===== src/rtl/adc_ctrl_pkg.sv =====
// Shared types and timing helpers for the L0 summing-engine controller.
package adc_ctrl_pkg;

    typedef enum logic [1:0] {
        IDLE,
        WAIT,
        CAPTURE,
        HOLD
    } ctrl_state_t;

    typedef struct packed {
        logic [15:0] evid;
        logic [11:0] sum;
    } sum_result_t;

    // Cycles from the engine start pulse until its result is stable on data_out.
    function automatic int unsigned done_lat(input int unsigned presample,
                                             input int unsigned sample);
        return presample + sample + 2;
    endfunction

endpackage


===== src/rtl/sum_result_fifo.sv =====
// Synchronous first-word-fall-through FIFO of tagged sum results.
// When empty, the head output keeps the most recently popped entry.
module sum_result_fifo
    import adc_ctrl_pkg::*;
#(
    parameter int unsigned DEPTH = 4
) (
    input  logic        clk,
    input  logic        rst,
    input  logic        push,
    input  sum_result_t wr_data,
    input  logic        pop,
    output sum_result_t rd_data,
    output logic        full,
    output logic        empty
);

    localparam int unsigned AW = $clog2(DEPTH);

    logic [AW:0] wr_ptr_q, wr_ptr_d;
    logic [AW:0] rd_ptr_q, rd_ptr_d;
    sum_result_t last_q, last_d;
    sum_result_t mem_q [DEPTH];
    logic        push_ok;
    logic        pop_ok;

    always_comb begin
        empty    = (wr_ptr_q == rd_ptr_q);
        full     = (wr_ptr_q[AW] != rd_ptr_q[AW]) &&
                   (wr_ptr_q[AW-1:0] == rd_ptr_q[AW-1:0]);
        pop_ok   = pop && !empty;
        // A pop frees the slot in the same cycle, so a push on full is still taken.
        push_ok  = push && (!full || pop_ok);
        wr_ptr_d = push_ok ? wr_ptr_q + (AW+1)'(1) : wr_ptr_q;
        rd_ptr_d = pop_ok  ? rd_ptr_q + (AW+1)'(1) : rd_ptr_q;
        last_d   = pop_ok  ? mem_q[rd_ptr_q[AW-1:0]] : last_q;
        rd_data  = empty   ? last_q : mem_q[rd_ptr_q[AW-1:0]];
    end

    always_ff @(posedge clk) begin
        if (rst) begin
            wr_ptr_q <= '0;
            rd_ptr_q <= '0;
            last_q   <= '0;
        end else begin
            wr_ptr_q <= wr_ptr_d;
            rd_ptr_q <= rd_ptr_d;
            last_q   <= last_d;
        end
    end

    always_ff @(posedge clk) begin
        if (push_ok) begin
            mem_q[wr_ptr_q[AW-1:0]] <= wr_data;
        end
    end

endmodule


===== src/rtl/l0_sum_ctrl.sv =====
// L0 trigger qualifier and sequencer for one presample/sample summing engine;
// captures the engine result at its fixed completion cycle and queues it with an event ID.
module l0_sum_ctrl
    import adc_ctrl_pkg::*;
#(
    parameter int unsigned PRESAMPLE_NUM = 8,
    parameter int unsigned SAMPLE_NUM    = 24,
    parameter int unsigned HOLDOFF       = 4,
    parameter int unsigned FIFO_DEPTH    = 4
) (
    input  logic        clk,
    input  logic        rst,
    input  logic        enable,
    input  logic        l0_in,
    output logic        l0_out,
    input  logic [11:0] sum_in,
    output logic        busy,
    output logic        res_valid,
    input  logic        res_ready,
    output logic [11:0] res_sum,
    output logic [15:0] res_evid,
    output logic [15:0] rej_cnt,
    output logic [15:0] drop_cnt
);

    localparam int unsigned DONE_LAT = done_lat(PRESAMPLE_NUM, SAMPLE_NUM);

    ctrl_state_t state_q, state_d;
    logic [15:0] cnt_q, cnt_d;
    logic [15:0] evid_q, evid_d;
    logic [15:0] rej_cnt_q, rej_cnt_d;
    logic [15:0] drop_cnt_q, drop_cnt_d;
    logic        l0_out_q, l0_out_d;
    logic        accept;
    logic        capture;
    logic        rej_evt;
    logic        drop_evt;
    logic        fifo_full;
    logic        fifo_empty;
    sum_result_t fifo_wr;
    sum_result_t fifo_head;

    always_ff @(posedge clk) begin
        if (rst) begin
            state_q    <= IDLE;
            cnt_q      <= '0;
            evid_q     <= '0;
            rej_cnt_q  <= '0;
            drop_cnt_q <= '0;
            l0_out_q   <= 1'b0;
        end else begin
            state_q    <= state_d;
            cnt_q      <= cnt_d;
            evid_q     <= evid_d;
            rej_cnt_q  <= rej_cnt_d;
            drop_cnt_q <= drop_cnt_d;
            l0_out_q   <= l0_out_d;
        end
    end

    // Counter loads N-1 so the state spends exactly N cycles in WAIT/HOLD.
    always_comb begin
        state_d = state_q;
        cnt_d   = cnt_q;
        unique case (state_q)
            IDLE: begin
                if (l0_in && enable) begin
                    state_d = WAIT;
                    cnt_d   = 16'(DONE_LAT - 1);
                end
            end
            WAIT: begin
                if (cnt_q == '0) begin
                    state_d = CAPTURE;
                end else begin
                    cnt_d = cnt_q - 16'd1;
                end
            end
            CAPTURE: begin
                if (HOLDOFF > 0) begin
                    state_d = HOLD;
                    cnt_d   = 16'(HOLDOFF - 1);
                end else begin
                    state_d = IDLE;
                end
            end
            HOLD: begin
                if (cnt_q == '0) begin
                    state_d = IDLE;
                end else begin
                    cnt_d = cnt_q - 16'd1;
                end
            end
            default: state_d = IDLE;
        endcase
    end

    always_comb begin
        accept   = (state_q == IDLE) && l0_in && enable;
        capture  = (state_q == CAPTURE);
        rej_evt  = l0_in && !accept;
        drop_evt = capture && fifo_full && !res_ready;
        busy     = (state_q != IDLE);
        l0_out_d = accept;
        fifo_wr  = '{evid: evid_q, sum: sum_in};
        evid_d   = capture ? evid_q + 16'd1 : evid_q;

        rej_cnt_d = rej_cnt_q;
        if (rej_evt && (rej_cnt_q != '1)) begin
            rej_cnt_d = rej_cnt_q + 16'd1;
        end
        drop_cnt_d = drop_cnt_q;
        if (drop_evt && (drop_cnt_q != '1)) begin
            drop_cnt_d = drop_cnt_q + 16'd1;
        end
    end

    sum_result_fifo #(
        .DEPTH(FIFO_DEPTH)
    ) u_fifo (
        .clk    (clk),
        .rst    (rst),
        .push   (capture),
        .wr_data(fifo_wr),
        .pop    (res_ready),
        .rd_data(fifo_head),
        .full   (fifo_full),
        .empty  (fifo_empty)
    );

    assign l0_out    = l0_out_q;
    assign res_valid = !fifo_empty;
    assign res_sum   = fifo_head.sum;
    assign res_evid  = fifo_head.evid;
    assign rej_cnt   = rej_cnt_q;
    assign drop_cnt  = drop_cnt_q;

endmodule

===== config.mk =====
export PLATFORM = asap7
export DESIGN_NAME = l0_sum_ctrl
export DESIGN_NICKNAME = d
export VERILOG_FILES = /design/src/rtl/adc_ctrl_pkg.sv /design/src/rtl/sum_result_fifo.sv /design/src/rtl/l0_sum_ctrl.sv
export SDC_FILE = /design/constraint.sdc
export NUM_CORES = 1
export LEC_CHECK = 0
export BUFFER_PORTS_ARGS = -buffer_cell BUFx2_ASAP7_75t_R
export CAP_MARGIN = 15
export CORE_MARGIN = 0.75
export CORE_UTILIZATION = 60
export CORNER = TC
export DETAILED_ROUTE_END_ITERATION = 7
export GPL_ROUTABILITY_DRIVEN = 0
export PLACE_DENSITY = 0.9
export SETUP_SLACK_MARGIN = 30.0
export SLEW_MARGIN = 20
export SYNTH_ARGS = -nofsm -noshare
export SYNTH_HDL_FRONTEND = slang
export SYNTH_SLANG_ARGS = --single-unit

===== constraint.sdc =====
# times in ps, capacitances in fF
create_clock -name clk -period 430 [get_ports clk]
set_input_delay 86 -clock clk [delete_from_list [all_inputs] [get_ports clk]]
set_output_delay 86 -clock clk [all_outputs]
set_load 2 [all_outputs]

==> metrics.cfg, run 1 <==
[clock_network]
h-tree-depth=1
cts-buffers-inserted=26
cts_sinks=215
clkSlewWorstSetupHoldPaths_ps=16
clk_latency_ps=97
cts_hold_buffers=0
cts.path.max_buffers=3
ctsRootBufferMaster=BUFx4
cts_tree=done

[logic_synthesis]
ys_types=38
synth-async-reset-ratio=0
synthFlopType=DFFHQNx1
yosys_warnings=1
netlist.area_leader.share=0.414
yosys_register_bits=215
synth-simple-area-share=0.267
synth_comb_area_leader=simple AND/OR/NAND/NOR gates
synth_compound_area_frac=0.218
synth_common_cells=DFFHQNx1, NAND2x1, AO21x1
synth_sequential_area_ratio=0.414
synthAdderAreaFrac=0
syn_avg_cell_area_um2=0.127
synth_xor_area_frac=0.0235
syn_inst=1189
synth_top_cells_by_area=DFFHQNx1, NAND2x1, AO21x1
synth_most_common_cell=DFFHQNx1
syn-cell-area_um2=151
syn-num-nets=1206
yosys.area.top_type=DFFHQNx1

[layout]
drive_gt1_frac=0.332
postLayoutCoreUtil=0.669
diodes=0
syn_to_final_growth_pct=9.88
nets=1261

[die]
die_area_um2=302
start_util=0.609
chipHeight_um=17.4
num_io_pins=80
die_w_um=17.4
core_area_um2=249
rows=58

[outcome]
status=finished clean

[placed_design]
dpl.hpwl_mm=1.64
port_buffers=79
dp_slack_ps=49.5

[worst_setup_path]
critPathTopFamily=compound AO/OA/AOI/OAI gates
crit_path_cell_trace=BUFx12f > BUFx6f > NAND2x1 > OA211x2 > AO21x1 > OA21x2 > BUFx2
cp.arrival_ps=341
required_ps=344
slowest_delay_ps=69
cp_max_fo=10
worstSetupEndpointType=output port
slowest_stage=DFFHQNx3
path_buf_inv=3
criticalPathCategory=reg -> out
start_kind=flop

[global_routing]
grt_usage=0.107
grt-ovfl-total=0
grt_pass1_wl_mm=4.41
grt_max_degree=46
grt_pass1_vias=9592

[sta]
post-route-period-util=0.993
fin_ws_ps=2.80
relSlewSlack=0.410
clock.fmax_ghz=2.34
finalMaxSlewViolations=0
fin_skew_ps=7.50
worst_slew_pin_slew_ps=189
setup_tns_ps=0
period_needed_ps=427
final_hold_viol_count=0
holdWs_ps=15.3
rsz0062_at_grt=true
setup_viol=0

[worst_hold_path]
hold_path.class=in -> reg

[routing]
firstDrtPassIters=5
viasPerCell=7.43
drtIter0Drc=232
drt_wl_total_mm=2.69
drc=0
wl_per_cell_um=1.95
vias=10200
antenna_left=0

[pwr]
p_total_uw=2340
power_density_nw_per_um2=14100
ir_drop_uv=9350
leakage_uw=0.172

[flow_run]
drv_cap=0

==> layer usage <==
layer / GRT usage / vias to the layer above / routed length [um]
M1: - / 4090 / -
M2: 0.255 / 5519 / 1030
M3: 0.223 / 568 / 1320
M4: 0.0216 / 63 / 277
M5: 0.0179 / 0 / 56
M6: 0 / 0 / 0
M7: 0 / - / 0
==> power by group <==
part / switching (uW) / internal [uW] / leakage [uW]
Clock: 207 / 283 / 0.00868
Sequential: 78.1 / 788 / 0.0473
Combinational: 459 / 524 / 0.116
==> final cells by class <==
type	count	area, um^2
inverter	113	4.99
fill	1112	82.3
multi-input combinational	775	77.1
timing repair buffer	113	11.5
clock buffer	47	6.66
tap	116	3.38
sequential	215	62.7
==> cell usage in the layout (no fill, tap or decap), types with 5 or more instances in the layout <==
cell	instances
DFFHQNx1	213
NAND2x1	146
AO21x1	121
INVx1	111
AND2x2	79
BUFx2	77
OA21x2	66
NOR2x1	64
OA211x2	60
AOI21x1	45
AND3x1	30
OR3x1	29
BUFx8	26
BUFx3	23
OR4x1	21
AND4x1	14
OR2x2	13
XNOR2x2	12
OAI21x1	12
BUFx6f	12
OR5x1	11
XOR2x2	8
AND3x2	8
AND5x1	6
BUFx10	6
NAND3x1	5
BUFx4f	5
==> cell families (layout without fill, tap and decap cells) <==
group	Yosys count	count (layout)
AOI/OAI and AO/OA	316	316
DFF	215	215
and+or+nand+nor	437	437
xor gates and xnor gates	22	22
buffers and inverters	199	273
==> what timing repair did <==
action                     4_1_cts  5_1_grt
pin swaps                        0        1
hold endpoints to repair         0        0
cloned                           9        0
setup buffers                    6        3
setup endpoints to repair       29       29
gates resized for setup         29       23
==> flip-flops by register name, indices dropped and copies added, names as in the netlist, named ones only <==
signal,count
rej_cnt,16
u_fifo.last_q,28
evid_q,16
state_q,2
u_fifo.wr_ptr_q,3
u_fifo.rd_ptr_q,3
cnt_q,16
drop_cnt,16
u_fifo.mem_q,112
l0_out,1
==> path summary, 6_finish.rpt <==
kind / from / to / slack [ps] / cells after the start
worst max-delay path: flop / res_evid[13] / 3 / 7
worst min-delay path: sum_in[6] / u_fifo.mem_q[2][6] / 15 / 2
worst max register to register: u_fifo.wr_ptr_q[0] / u_fifo.mem_q[1][24] / 61 / 6
worst min register to register: u_fifo.mem_q[1][18] / u_fifo.mem_q[1][18] / 55 / 1
==> per-stage QoR <==
| step | cell area (um^2) | std cells |
|---|---|---|
| floorplan | 151 | 1189 |
| global placement | 156 | 1314 |
| detailed placement | 156 | 1314 |
| CTS | 165 | 1376 |
| global route | 166 | 1379 |
| finish | 166 | 1379 |
Power figures use the tool's default switching activity.
==> run 2, diff against run 1 <==
SYNTH_HIERARCHICAL = 1   (was unset)
SYNTH_MINIMUM_KEEP_SIZE = 0   (was unset)
==> run 2 against run 1 <==
Synthesized cell count grew 4.8%. Sequential share of layout area shrank 0.74 points. Combinational power shrank 15%. Worst hold slack gained 9.8 ps. Area after synthesis grew 2.1%. Die area grew 1.9%. Core utilization shrank 0.47 points. Via count grew 6.6%. Non-clock buffer count grew 2. Design area grew 2.0%. Largest power group unchanged.
==> metrics.cfg, run 2 <==
[routing]
vias=10900
antenna_left=0
firstDrtPassIters=4
m2Wirelength_mm=1.11
drtIter0Drc=313
wl_m3_mm=1.46
drt_wl_total_mm=3.03
viasPerCell=7.57
drc=0
wl_per_cell_um=2.10
dr_wl_m4_um=396

[worst_setup_path]
cp.depth=6
reg2reg_depth=6
r2r-end=u_fifo/mem_q[0][25]
required_ps=344
worstSetupEndpointType=output port
slowest_delay_ps=78
slowest_stage=DFFHQNx3
cp_max_fo=16
cp.arrival_ps=343
start_kind=flop
criticalPathCategory=reg -> out
crit_path_end=res_sum[0]
r2r-start=u_fifo/wr_ptr_q[1]
crit_path_cell_trace=BUFx12f > BUFx6f > OA211x2 > AO21x1 > OA21x2 > BUFx2
critPathTopFamily=compound AO/OA/AOI/OAI gates
path_buf_inv=3
regToRegSetupSlack_ps=78

[die]
start_util=0.605
die_area_um2=308
core_area_um2=255
num_io_pins=80
rows=59
die_w_um=17.5
chipHeight_um=17.5

[placed_design]
port_buffers=79
dpl.hpwl_mm=1.83
placed_cells=1375
place_area_um2=158

[logic_synthesis]
yosys.area.top_type=DFFHQNx1
synth_sequential_area_ratio=0.406
syn-num-nets=1263
syn_avg_cell_area_um2=0.124
synthFlopType=DFFHQNx1
netlist.area_leader.share=0.406
ys_types=41
yosys_register_bits=215
synth_top_cells_by_area=DFFHQNx1, AO21x1, AND3x1
syn-cell-area_um2=155
synth-async-reset-ratio=0
synth_common_cells=DFFHQNx1, INVx1, AO21x1
syn_inst=1246
synth_most_common_cell=DFFHQNx1
yosys_warnings=33

[global_routing]
grt_pass1_vias=9923
grt-ovfl-total=0
grt_usage=0.116
grt_pass1_wl_mm=4.77
grt_max_degree=64

[sta]
period_needed_ps=429
relSlewSlack=0.488
setup_viol=0
fin_skew_ps=8.37
clock.fmax_ghz=2.33
setup_tns_ps=0
final_hold_viol_count=0
finalMaxSlewViolations=0
rsz0062_at_grt=true
worst_slew_pin_slew_ps=164
post-route-period-util=0.997

[layout]
drive_gt1_frac=0.329
final_cells=1442
diodes=0
largest_register_ffs=112
nets=1321
final_cell_mix=DFFHQNx1, INVx1, AO21x1
final_common_cell=DFFHQNx1
multiInputGateArea_um2=76.8
syn_to_final_growth_pct=9.85
fillers=1151
seq_area_um2=62.8
final_area_um2=170

[clock_network]
cts_tree=done
h-tree-depth=1
ctsRootBufferMaster=BUFx4
clkSlewWorstSetupHoldPaths_ps=17
cts_sinks=215
cts.path.max_buffers=3
clk_latency_ps=99
cts-buffers-inserted=26

[pwr]
power_density_nw_per_um2=12700
leakage_uw=0.180
ir_drop_uv=10100

[worst_hold_path]
hold_path.class=in -> reg

[flow_run]
drv_cap=0

[outcome]
status=finished clean

run 2: cell count changes after synthesis, moves of 15 or more:
| cell | previous run | this run |
|---|---|---|
| OR3x1 | 29 | 56 |
| AOI21x1 | 45 | 8 |
| NOR2x1 | 64 | 41 |
| AND3x1 | 31 | 110 |
| NAND2x1 | 147 | 92 |
| OAI21x1 | 12 | 27 |
| AO21x2 | 0 | 39 |
| INVx1 | 113 | 184 |
| AND2x2 | 79 | 27 |
run 2: kinds of logic (layout without fill, tap and decap cells):
group           after synthesis  after routing  share of synthesized area
simple gates                393            393                      0.233
xor+xnor                     28             28                     0.0298
flops                       215            215                      0.406
buf+inv                     270            348                      0.104
compound gates              340            340                      0.228
run 2: worst min path at each step:
stage | from | end | slack (ps) | depth (start not counted)
floorplan | rej_cnt[7] | rej_cnt[7] | 55 | 1
global placement | rej_cnt[7] | rej_cnt[7] | 58 | 1
detailed placement | rej_cnt[7] | rej_cnt[7] | 59 | 1
CTS | sum_in[0] | u_fifo/mem_q[1][0] | 24 | 3
global route | sum_in[2] | u_fifo/mem_q[1][2] | 21 | 3
finish | sum_in[1] | u_fifo/mem_q[1][1] | 25 | 3
run 2: repair_timing:
action / 4_1_cts / 5_1_grt
endpoints found under the setup margin: 29 / 29
hold endpoints to repair: 0 / 0
setup buffers: 8 / 2
hold buffers: 0 / 0
resized for setup: 41 / 41
gates cloned: 8 / 1
pin swaps: 2 / 3
run 2: worst reg2reg max path: cells and delay by family (launching register included):
| family | cells | stage delay (ps) |
|---|---|---|
| simple gates | 2 | 108 |
| xor+xnor | 1 | 35 |
| buf+inv | 2 | 113 |
| flops | 1 | 63 |
| compound gates | 1 | 17 |
run 2: per-stage QoR:
stage | util | total power, uW | hold slack (ps) | worst slack [ps]
floorplan | - | 1450 | 54.6 | 102
global placement | 0.617 | 1560 | 58.1 | 77.7
detailed placement | 0.617 | 1570 | 58.9 | 74.5
CTS | 0.657 | 2100 | 24.2 | 5.49
global route | 0.664 | 2210 | 21.1 | -6.96
finish | 0.664 | 2160 | 25.2 | 1.33
run 2: final cells by class:
cell class / count / area share
Clock inverter: 2 / 0.000859
Inverter: 185 / 0.0482
Clock buffer: 46 / 0.0399
Multi-Input combinational cell: 761 / 0.452
Sequential cell: 215 / 0.370
Timing Repair Buffer: 115 / 0.0686
Tap cell: 118 / 0.0203
run 2: layer usage:
| layer | vias up | part of all wire | GRT usage |
|---|---|---|---|
| M7 | - | 0 | 0 |
| M6 | 0 | 0 | 0 |
| M5 | 0 | 0.020 | 0.0196 |
| M4 | 65 | 0.13 | 0.0279 |
| M3 | 761 | 0.48 | 0.234 |
| M2 | 5826 | 0.37 | 0.284 |
| M1 | 4265 | - | - |
run 2: power breakdown:
| group | internal (uW) | leakage (uW) | switching (uW) |
|---|---|---|---|
| clock network | 292 | 0.00907 | 214 |
| registers | 743 | 0.0477 | 68.3 |
| logic | 435 | 0.123 | 404 |
==> run 3, diff against run 2 <==
RECOVER_POWER = 50   (was unset)
==> run 3 against run 2 <==
Routed wire length unchanged. Worst hold slack improved by 0.27 ps. Clock skew decreased by 0.61 ps. Final cell count unchanged. Combinational power about the same. Sequential power about the same. Non-clock buffer count unchanged. Largest power group unchanged. Largest cell class unchanged. Worst setup slack got worse by 0.62 ps.
==> metrics.cfg, run 3 (synthesized netlist as in run 2, its figures left out) <==
[sta]
relSlewSlack=0.149
setup_viol=0
finalMaxSlewViolations=0
post-route-period-util=0.998
rsz0062_at_grt=true
holdWs_ps=25.4
fin_skew_ps=7.77
final_hold_viol_count=0
clock.fmax_ghz=2.33
period_needed_ps=429
worst_slew_pin_slew_ps=272
setup_tns_ps=0

[worst_setup_path]
start_kind=flop
cp_max_fo=16
worstSetupEndpointType=output port
criticalPathCategory=reg -> out
cp.arrival_ps=343
required_ps=344

[pwr]
leakage_uw=0.179
ir_drop_uv=10100
power_density_nw_per_um2=12700

[clock_network]
cts.path.max_buffers=3
cts_tree=done
h-tree-depth=1
ctsRootBufferMaster=BUFx4
cts_sinks=215
clkSlewWorstSetupHoldPaths_ps=17
clk_latency_ps=99
cts_hold_buffers=0
cts-buffers-inserted=26

[routing]
drtIter0Drc=317
viasPerCell=7.56
vias=10900
wl_per_cell_um=2.10
drc=0
antenna_left=0
firstDrtPassIters=4
drt_wl_total_mm=3.03

[placed_design]
place_area_um2=158
dpl.hpwl_mm=1.83
port_buffers=79
placed_cells=1375

[die]
num_io_pins=80
core_area_um2=255
chipHeight_um=17.5
die_w_um=17.5
rows=59
start_util=0.605
die_area_um2=308

[layout]
postLayoutCoreUtil=0.663
final_cell_mix=DFFHQNx1, INVx1, AO21x1
fillers=1159
final_common_cell=DFFHQNx1
nets=1321
final_area_um2=169
final_cells=1442
seq_area_um2=62.8
largest_register_ffs=112
multiInputGateArea_um2=76.7
syn_to_final_growth_pct=9.68
diodes=0
drive_gt1_frac=0.327

[flow_run]
drv_cap=0

[global_routing]
grt_pass1_wl_mm=4.77
grt_usage=0.116
grt_max_degree=64
grt-ovfl-total=0
grt_pass1_vias=9923

[worst_hold_path]
hold_path.class=in -> reg

[outcome]
status=finished clean

run 3: worst max-delay path, stage by stage, from the launching register on:
cell and delay, ps:
DFFHQNx3 77, BUFx12f 28, BUFx6f 29, OA211x2 34, AO21x1 25, OA21x2 24
BUFx2 21
run 3: final timing paths:
path | start | endpoint | slack (ps) | depth (start not counted)
min | sum_in[1] | u_fifo/mem_q[1][1] | 25 | 3
max reg2reg | u_fifo/wr_ptr_q[0] | u_fifo/mem_q[2][25] | 58 | 5
min reg2reg | rej_cnt[7] | rej_cnt[7] | 59 | 1
max | flop | res_sum[0] | 0.7 | 6
run 3: cell type report:
class,count,share of cell area
inverter,185,0.0478
timing repair buffer,115,0.0680
sequential,215,0.370
clock inverter,2,0.000860
tap,118,0.0203
multi-input combinational,761,0.453
clock buffer,46,0.0400
run 3: stage by stage:
stage / total power (uW) / worst slack (ps)
2_1_floorplan: 1450 / 102
3_3_place_gp: 1560 / 77.7
3_5_place_dp: 1570 / 74.5
4_1_cts: 2100 / 5.49
5_1_grt: 2220 / -6.96
6_report: 2160 / 0.718
run 3: metal layers:
metal / vias up / wire [um] / global-route usage
M1: 4265 / - / -
M2: 5805 / 1100 / 0.284
M3: 765 / 1470 / 0.234
M4: 67 / 397 / 0.0279
M5: 0 / 58 / 0.0196
M6: 0 / 0 / 0
M7: - / 0 / 0
run 3: power breakdown:
group	internal, uW	switching, uW
Combinational	437	404
Clock	292	213
Sequential	743	67.1
Total	1470	684
run 3: repair_timing:
action | CTS | global route
setup buffers | 8 | 2
pin swaps | 2 | 3
resized for setup | 41 | 41
endpoints found under the setup margin | 29 | 29
gates cloned | 8 | 1
